--- config.mk ---
export PLATFORM = asap7
export DESIGN_NAME = byte_accum_ctrl
export DESIGN_NICKNAME = d
export VERILOG_FILES = /design/src/rtl/byte_accum_ctrl.sv
export SDC_FILE = /design/constraint.sdc
export NUM_CORES = 1
export LEC_CHECK = 0
export BUFFER_PORTS_ARGS = -buffer_cell BUFx2_ASAP7_75t_R
export CAP_MARGIN = 20
export CORE_MARGIN = 1.5
export CORE_UTILIZATION = 49
export CORNER = TC
export DETAILED_ROUTE_END_ITERATION = 16
export PLACE_DENSITY = 0.91
export SYNTH_ARGS = -nofsm -noshare
export SYNTH_HDL_FRONTEND = slang
export SYNTH_SLANG_ARGS = --single-unit
--- constraint.sdc ---
# times in ps, capacitances in fF
create_clock -name clk_in -period 310 [get_ports clk_in]
set_input_delay 31 -clock clk_in [delete_from_list [all_inputs] [get_ports clk_in]]
set_output_delay 31 -clock clk_in [all_outputs]
set_load 0.5 [all_outputs]
--- src/rtl/byte_accum_ctrl.sv ---
// byte_accum_ctrl: accumulates a burst of 1-16 bytes through an external 8-bit adder into a 16-bit total
//   clk_in, reset_in (async, active-high)
//   start_in, len_in            : begin a burst of len_in bytes (0 means 16)
//   data_in/valid/ready         : byte stream, accepted while accumulating
//   add_a/b/cin_out, add_sum/cout_in : external adder operands and its combinational result
//   result_out/valid/ready      : completed total handshake
//   busy_out                    : high while a burst is in flight or its result is pending
module byte_accum_ctrl (
    input  logic        clk_in,
    input  logic        reset_in,
    input  logic        start_in,
    input  logic [3:0]  len_in,
    input  logic [7:0]  data_in,
    input  logic        data_valid_in,
    output logic        data_ready_out,
    output logic [7:0]  add_a_out,
    output logic [7:0]  add_b_out,
    output logic        add_cin_out,
    input  logic [7:0]  add_sum_in,
    input  logic        add_cout_in,
    output logic [15:0] result_out,
    output logic        result_valid_out,
    input  logic        result_ready_in,
    output logic        busy_out
);
    localparam logic [1:0] IDLE  = 2'd0;
    localparam logic [1:0] ACCUM = 2'd1;
    localparam logic [1:0] DONE  = 2'd2;
    logic [1:0] state;
    logic [7:0] acc_lo;
    logic [7:0] acc_hi;
    logic [4:0] remaining;
    logic       hs;
    assign data_ready_out   = state == ACCUM;
    assign result_valid_out = state == DONE;
    assign busy_out         = state != IDLE;
    assign hs               = data_valid_in & data_ready_out;
    assign add_a_out        = acc_lo;
    assign add_b_out        = data_in;
    assign add_cin_out      = 1'b0;
    assign result_out       = {acc_hi, acc_lo};
    always_ff @(posedge clk_in or posedge reset_in) begin
        if (reset_in) begin
            state     <= IDLE;
            acc_lo    <= 8'h00;
            acc_hi    <= 8'h00;
            remaining <= 5'd0;
        end else begin
            case (state)
                IDLE: if (start_in) begin
                    state     <= ACCUM;
                    acc_lo    <= 8'h00;
                    acc_hi    <= 8'h00;
                    remaining <= (len_in == 4'd0) ? 5'd16 : {1'b0, len_in};
                end
                ACCUM: if (hs) begin
                    // each adder carry out of the low byte bumps the high byte
                    acc_lo    <= add_sum_in;
                    acc_hi    <= acc_hi + {7'd0, add_cout_in};
                    remaining <= remaining - 5'd1;
                    if (remaining == 5'd1) state <= DONE;
                end
                DONE: if (result_ready_in) state <= IDLE;
                default: state <= IDLE;
            endcase
        end
    end
endmodule

==> qor.yml, run 1 <==
run_status: "finished, final reports clean"
worst_slack_ps: 27.5
die_height_um: 9.28
timing.rr.start: "state[0]"
synth_seq_area_share_pct: 45.1
post-route-drc-count: 0
syn_inst: 145
critPathCapture: "remaining[0]"
first_global_vias: 1339
clock-skew-final_ps: 3.93
reg2regPathDepth: 6
grt_start_max_net_pins: 24
worst-endpoint-required_ps: 360
yosys_warnings: 1
mostFrequentLayoutCells: "BUFx2 (58), DFFASRHQNx1 (23), TIEHIx1 (23), INVx1 (22), AO21x1 (10)"
place.gp.congestion: 0.475
mostFrequentLayoutCell: "BUFx2"
route.final.wire_length_um: 386
site_rows: 22
detail_route.iter0.violations: 30
clock_latency_ps: 48
max-cap-violations: 0
floorplan.initialDensity_pct: 52.0
detailedPlace.worstSlack_ps: 28.7
total_cts_buffers: 3
netlist-cell-type-count: 30
hp-class: "in -> reg"
dp_hpwl_um: 306
critPathArrivalTime_ps: 333
die-area_um2: 86.2
design_area_um2: 24.1
tritoncts_clock_tree: "built"
core_area_um2: 37.2
path_max_fanout: 15
slew_headroom_pct: 40.2
finalHoldViolations: 0
synth-seq-cells: 23
setup_viol_count_final: 0
clkSinkCount: 23
syn_to_final_growth_pct: 24.5
fmax_mhz: 3540
synth-main-ff-cell: "DFFASRHQNx1"
h-tree-depth: 1
final.setup.tns_ps: 0
dpl-instance-area_um2: 23.1
number_of_iterations_in_the_first_detailed_routing_pass: 3
boundaryPins: 62
power_per_cell_area_mw_per_mm2: 15100
regToRegSetupSlack_ps: 27
tightestPinTransition_ps: 191
rsz0062_at_grt: "no"
antennaDiodeCount: 0
chipWidth_um: 9.28
global_route.usage.total_pct: 5.57
wirelength_m2_um: 142
time_the_worst_path_needs_with_i_o_delays_and_setup_ps: 283
setup.worst_path.end_class: "flop"
route.vias.total: 1435
final-max-slew-violation-count: 0
drive_gt1_share_pct: 36.9
criticalPathCategory: "reg -> reg"
syn_area_um2: 19.3
antenna_violating_nets_post_route: 0
detail_route_m3_wl_um: 180
cts.path.max_buffers: 2
async_flop_share_pct: 100
total_congestion_overflow_after_global_routing: 0
max-vdd-ir-drop_mv: 4.91
r2r_end: "remaining[0]"
p_leak_nw: 16.1
layout_worst_path_cycle_share_pct: 91.1
avgSynthCellArea_um2: 0.133
post_cts_resized: 0
portBuffers: 44
type_of_element_launching_the_critical_path: "flop"
crit_path_launch: "state[0]"
clk_pin_slew_worst_paths_ps: 37
wl_per_cell_um: 1.56
design.final.nets: 230
grt_first_pass_wirelength_um: 613
m4_routed_length_um: 39
ctsRootBufferMaster: "BUFx2"
vias_per_cell: 5.81
nFillCells: 217
per-layer routing:
layer  global-route usage, %  up-vias  share of wire [%]
M1                         -      557                  -
M2                      11.9      736                 37
M3                      10.7      103                 47
M4                      1.92       37                 10
M5                      2.77        2                6.0
M6                    0.0729        0                  0
M7                         0        -                  0
worst min path at each step:
stage | startpoint | slack (ps) | end | cells past startpoint
after floorplan | len_in[3] | 40 | remaining[3] | 2
after global placement | add_sum_in[2] | 58 | add_a_out[2] | 2
after detailed placement | add_sum_in[6] | 58 | add_a_out[6] | 2
after CTS | len_in[3] | 1 | remaining[3] | 3
after global routing | add_sum_in[5] | 12 | add_a_out[5] | 3
final | result_ready_in | 15 | state[1] | 4
synth_stat cells, types with 2 or more instances:
cell / count / area share (%)
DFFASRHQNx1: 23 / 45
INVx1: 22 / 5.0
BUFx2: 21 / 7.9
AO21x1: 10 / 4.5
AO32x1: 8 / 4.8
NAND2x1: 7 / 3.2
AND3x1: 6 / 2.7
OAI21x1: 6 / 3.6
AND2x2: 4 / 1.8
AOI21x1: 4 / 2.4
OR3x1: 4 / 1.8
OR4x1: 4 / 2.1
NOR2x1: 3 / 1.4
AOI22x1: 2 / 1.5
BUFx6f: 2 / 1.5
INVx4: 2 / 0.90
OA21x2: 2 / 1.1
OR5x1: 2 / 1.2
XNOR2x2: 2 / 1.7
metrics by stage:
| stage | instances | util, % | power (mW) | hold slack (ps) |
|---|---|---|---|---|
| 2_1_floorplan | 167 | - | 0.290 | 39.7 |
| 3_3_place_gp | 233 | 62.0 | 0.324 | 57.8 |
| 3_5_place_dp | 233 | 62.0 | 0.328 | 58.1 |
| 4_1_cts | 246 | 64.5 | 0.366 | 1.06 |
| 5_1_grt | 247 | 64.7 | 0.381 | 11.6 |
| 6_report | 247 | 64.7 | 0.363 | 14.5 |
cell families after synthesis:
family / after synthesis / synth area share, %
compound gates: 36 / 20.5
flops: 23 / 45.1
simple gates: 33 / 16.2
other cells: 2 / 0.452
xor+xnor: 2 / 1.66
buf+inv: 49 / 16.1
where the power goes:
group	internal, mW	switching (mW)
logic	0.0925	0.0884
registers	0.119	0.0247
clock network	0.0132	0.0255
total	0.225	0.139
sequential cells by signal, indices dropped and copies added, names as in the netlist:
name,cells
acc_hi,8
add_a_out,8
remaining,5
state,2
layout make-up:
type | instances | area (µm²) | share of cell area (%)
Tie cell | 24 | 1.05 | 4.36
Inverter | 25 | 1.21 | 5.02
Timing Repair Buffer | 56 | 4.11 | 17.1
Tap cell | 44 | 1.28 | 5.33
Sequential cell | 23 | 8.72 | 36.2
Clock buffer | 4 | 0.292 | 1.21
Multi-Input combinational cell | 71 | 7.42 | 30.8
worst max-delay path, cell delays in order, from the launching register on:
cell and delay (ps):
DFFASRHQNx1 86, INVx4 21, NAND2x2 31, INVx4 22, AO21x1 47, OA211x2 50, AO21x2 26
timing repair:
action                    in CTS  in global routing
hold endpoints to repair       9                  1
hold buffers                   9                  1
setup buffers                  0                  0
No activity file was read; power rests on OpenSTA's default activity.
==> run 2: changes to the inputs <==
- CORE_UTILIZATION: 49 -> 45
- PLACE_DENSITY: 0.91 -> 0.85
==> qor.yml, run 2 (synthesized netlist as in run 1, its figures left out) <==
grt_start_max_net_pins: 24
antennaDiodeCount: 0
first_global_vias: 1279
type_of_element_launching_the_critical_path: "flop"
fmax_mhz: 3460
setup_viol_count_final: 0
clk_pin_slew_worst_paths_ps: 39
portBuffers: 44
post-route-drc-count: 0
drive_gt1_share_pct: 36.9
regToRegSetupSlack_ps: 31
grt_util_m3_pct: 10.0
critPathArrivalTime_ps: 258
grt.busiest_layer: "M2"
site_rows: 23
final-max-slew-violation-count: 0
die_height_um: 9.56
total_congestion_overflow_after_global_routing: 0
mostFrequentLayoutCells: "BUFx2 (57), DFFASRHQNx1 (23), TIEHIx1 (23), INVx1 (22), AO21x1 (10)"
grt_first_pass_wirelength_um: 597
criticalPathCategory: "reg -> out"
power_per_cell_area_mw_per_mm2: 15500
mostFrequentLayoutCell: "BUFx2"
h-tree-depth: 1
path_max_fanout: 12
antenna_violating_nets_post_route: 0
clock_latency_ps: 49
worst-endpoint-required_ps: 279
detail_route_m3_wl_um: 176
dpl-instance-area_um2: 23.1
ctsRootBufferMaster: "BUFx2"
design.final.nets: 230
route.vias.total: 1444
min_to: "state[1]"
number_of_iterations_in_the_first_detailed_routing_pass: 2
worst_slack_ps: 21.1
min_delay_src: "result_ready_in"
tightestPinTransition_ps: 191
wl_per_cell_um: 1.51
final.setup.tns_ps: 0
die-area_um2: 91.3
route.final.wire_length_um: 376
global_route.usage.total_pct: 5.11
chipWidth_um: 9.56
r2r_end: "remaining[2]"
hp-class: "in -> reg"
place.gp.congestion: 0.473
setup.worst_path.end_class: "output pin"
detailedPlace.worstSlack_ps: 33.3
finalHoldViolations: 0
design_area_um2: 24.3
clock-skew-final_ps: 4.36
core_area_um2: 40.6
clkSinkCount: 23
total_cts_buffers: 3
layout_worst_path_cycle_share_pct: 93.2
m2_usage_pct: 11.2
max-cap-violations: 0
detail_route.iter0.violations: 38
time_the_worst_path_needs_with_i_o_delays_and_setup_ps: 289
tritoncts_clock_tree: "built"
dp_hpwl_um: 310
nFillCells: 224
use_m4_pct: 2.01
cts.path.max_buffers: 2
vias_per_cell: 5.80
boundaryPins: 62
timing.rr.start: "state[1]"
wirelength_m2_um: 136
slew_headroom_pct: 40.2
floorplan.initialDensity_pct: 47.7
run_status: "finished, final reports clean"
rsz0062_at_grt: "no"
post_cts_resized: 0
max-vdd-ir-drop_mv: 5.09
reg2regPathDepth: 5
syn_to_final_growth_pct: 25.5
p_leak_nw: 16.3
m4_routed_length_um: 41
hold_depth: 4
total_power_uw: 376
## run 2: cell types whose count changed in the layout (fill, tap and decap cells not counted)
cell / delta
BUFx2: -1
BUFx10: +1
## run 2: report_power, final
group	internal, mW	switching [mW]	total [mW]	leakage [nW]
Combinational	0.0940	0.0876	0.182	12.0
Sequential	0.119	0.0251	0.144	3.78
Clock	0.0235	0.0265	0.0501	0.512
Total	0.236	0.139	0.376	16.3
## run 2: layout make-up
class / instances / area [µm²] / area share [%]
clock buffers: 4 / 0.423 / 1.74
inverters: 25 / 1.21 / 4.98
multi-input cells: 71 / 7.42 / 30.6
flip-flops and latches: 23 / 8.72 / 35.9
well taps: 46 / 1.34 / 5.53
tie cells: 24 / 1.05 / 4.32
repair buffers: 56 / 4.11 / 16.9
## run 2: repair_timing
action	in CTS	in global routing
endpoints found under the hold margin	10	0
setup buffers	0	0
hold buffers	10	0
## run 2: per-layer routing
| metal | part of all wire (%) | up-vias |
|---|---|---|
| M1 | - | 557 |
| M2 | 36 | 731 |
| M3 | 47 | 111 |
| M4 | 11 | 37 |
| M5 | 5.9 | 8 |
| M6 | 0 | 0 |
| M7 | 0 | - |
## run 2: worst max-delay path by stage
stage | start | to | slack (ps) | depth (start not counted)
2_1_floorplan | state[0] | remaining[0] | 59 | 7
4_1_cts | state[1] | data_ready_out | 21 | 4
5_1_grt | state[1] | data_ready_out | 9 | 4
3_5_place_dp | state[1] | remaining[2] | 33 | 5
6_report | state[1] | data_ready_out | 21 | 4
3_3_place_gp | state[1] | remaining[2] | 39 | 5
## run 2: stage by stage
step | util [%] | instances | hold slack [ps]
after floorplan | - | 167 | 39.7
final | 59.8 | 249 | 12.4
after global placement | 57.0 | 235 | 57.9
after detailed placement | 57.0 | 235 | 58.1
after CTS | 59.8 | 249 | 12.4
after global routing | 59.8 | 249 | 10.9
## run 2: critical path: stages (launching register included)
cell,delay (ps)
DFFASRHQNx1,96
NAND2x2,44
INVx4,14
BUFx3,28
BUFx2,24
==> run 3: changes to the inputs <==
- clock period: 310 -> 300 ps (I/O delays scaled with it)
==> qor.yml, run 3 (synthesized netlist as in run 1, its figures left out) <==
chipWidth_um: 9.56
boundaryPins: 62
detail_route.iter0.violations: 47
critical_path.max_stage_delay_ps: 87
final-max-slew-violation-count: 0
p_leak_nw: 16.6
drive_gt1_share_pct: 37.6
crit_path_cell_trace: "INVx4 > NAND2x2 > INVx4 > AO21x1 > OA211x2 > AO21x2"
detailedPlace.worstSlack_ps: 31.6
fmax_mhz: 3610
total_cts_buffers: 3
slew_headroom_pct: 40.3
tightest_hold_margin_ps: 11.7
h-tree-depth: 1
wl_per_cell_um: 1.56
route.final.wire_length_um: 391
combPwrFrac_pct: 48.7
clk_pin_slew_worst_paths_ps: 39
critical_path.slowest_cell: "DFFASRHQNx1"
power.sequential.fraction_pct: 38.1
path_max_fanout: 15
mostFrequentLayoutCell: "BUFx2"
mostFrequentLayoutCells: "BUFx2 (57), DFFASRHQNx1 (23), TIEHIx1 (23), INVx1 (22), AO21x1 (10)"
max-cap-violations: 0
nFillCells: 217
clockPowerShare_pct: 13.2
dpl-instance-area_um2: 23.3
setup_viol_count_final: 0
die-area_um2: 91.3
floorplan.initialDensity_pct: 47.7
grt_start_max_net_pins: 24
post-route-drc-count: 0
place.gp.congestion: 0.482
path_common_cell: "INVx4"
rsz0062_at_grt: "no"
switching_power_uw: 146
total_congestion_overflow_after_global_routing: 0
design_area_um2: 24.5
power_per_cell_area_mw_per_mm2: 16000
final.setup.tns_ps: 0
ctsRootBufferMaster: "BUFx2"
finalNonFillerCells: 251
syn_to_final_growth_pct: 26.4
final_core_util_pct: 60.3
antenna_violating_nets_post_route: 0
first_global_vias: 1415
numPlacedInstances: 237
worst-endpoint-required_ps: 347
dp_hpwl_um: 316
cts.path.max_buffers: 2
core_area_um2: 40.6
clock_latency_ps: 49
type_of_element_launching_the_critical_path: "flop"
total_power_uw: 392
layout_worst_path_cycle_share_pct: 92.3
global_route.usage.total_pct: 5.45
die_height_um: 9.56
switching_share_pct: 37.2
route.vias.total: 1482
tritoncts_clock_tree: "built"
worst_slack_ps: 23.2
cpLargestDelayFamily: "compound AO/OA/AOI/OAI gates"
number_of_iterations_in_the_first_detailed_routing_pass: 3
hp-class: "in -> reg"
portBuffers: 44
site_rows: 23
tightestPinTransition_ps: 191
power.internal_uw: 246
crit_buf_inv: 2
run_status: "finished, final reports clean"
clock-skew-final_ps: 4.20
criticalPathCategory: "reg -> reg"
max-vdd-ir-drop_mv: 4.92
design.final.nets: 232
grt_first_pass_wirelength_um: 638
setup.worst_path.end_class: "flop"
critPathArrivalTime_ps: 324
finalHoldViolations: 0
clkSinkCount: 23
vias_per_cell: 5.90
post_cts.repair.setup_buffers: 0
antennaDiodeCount: 0
time_the_worst_path_needs_with_i_o_delays_and_setup_ps: 277
==> run 3: changes by cell type in the layout (fill, tap and decap cells not counted) <==
cell,previous run,this run
BUFx3,2,4
==> run 3: path summary, 6_finish.rpt <==
kind                            startpoint      endpoint  slack (ps)  cells past startpoint
max reg2reg                       state[0]  remaining[0]          23                      6
max in group asynchronous         reset_in  remaining[1]         244                      2
max                               state[0]  remaining[0]          23                      6
min reg2reg                   remaining[2]  remaining[2]          63                      1
min in group asynchronous         reset_in     acc_hi[1]          23                      2
min                        result_ready_in      state[1]          12                      4
==> run 3: cell type report <==
class | instances | area [µm²] | area share [%]
Tap cell | 46 | 1.34 | 5.49
Clock buffer | 4 | 0.423 | 1.73
Multi-Input combinational cell | 71 | 7.42 | 30.4
Sequential cell | 23 | 8.72 | 35.7
Tie cell | 24 | 1.05 | 4.29
Inverter | 25 | 1.21 | 4.95
Timing Repair Buffer | 58 | 4.29 | 17.5
==> run 3: timing repair <==
action                                 CTS  global route
hold buffers                            10             0
resized for setup                        0             0
endpoints found under the hold margin   10             0
==> run 3: power by group through the flow <==
stage,clock [mW],sequential [mW],combinational (mW)
after CTS,0.0526,0.149,0.193
after global placement,0,0.152,0.188
after global routing,0.0556,0.151,0.202
after detailed placement,0,0.152,0.191
after floorplan,0,0.148,0.152
final,0.0518,0.149,0.191
==> run 3: worst register-to-register path, stage delays in order, from the launching register on <==
cell and delay, ps:
DFFASRHQNx1 87, INVx4 23, NAND2x2 22, INVx4 19, AO21x1 48, OA211x2 51, AO21x2 26
==> run 3: routing by layer <==
layer | GRT usage, % | routed length, µm | vias to the layer above
M1 | - | - | 561
M2 | 11.3 | 138 | 769
M3 | 10.5 | 178 | 106
M4 | 2.05 | 41 | 38
M5 | 2.70 | 32 | 8
M6 | 0.284 | 0 | 0
M7 | 0 | 0 | -
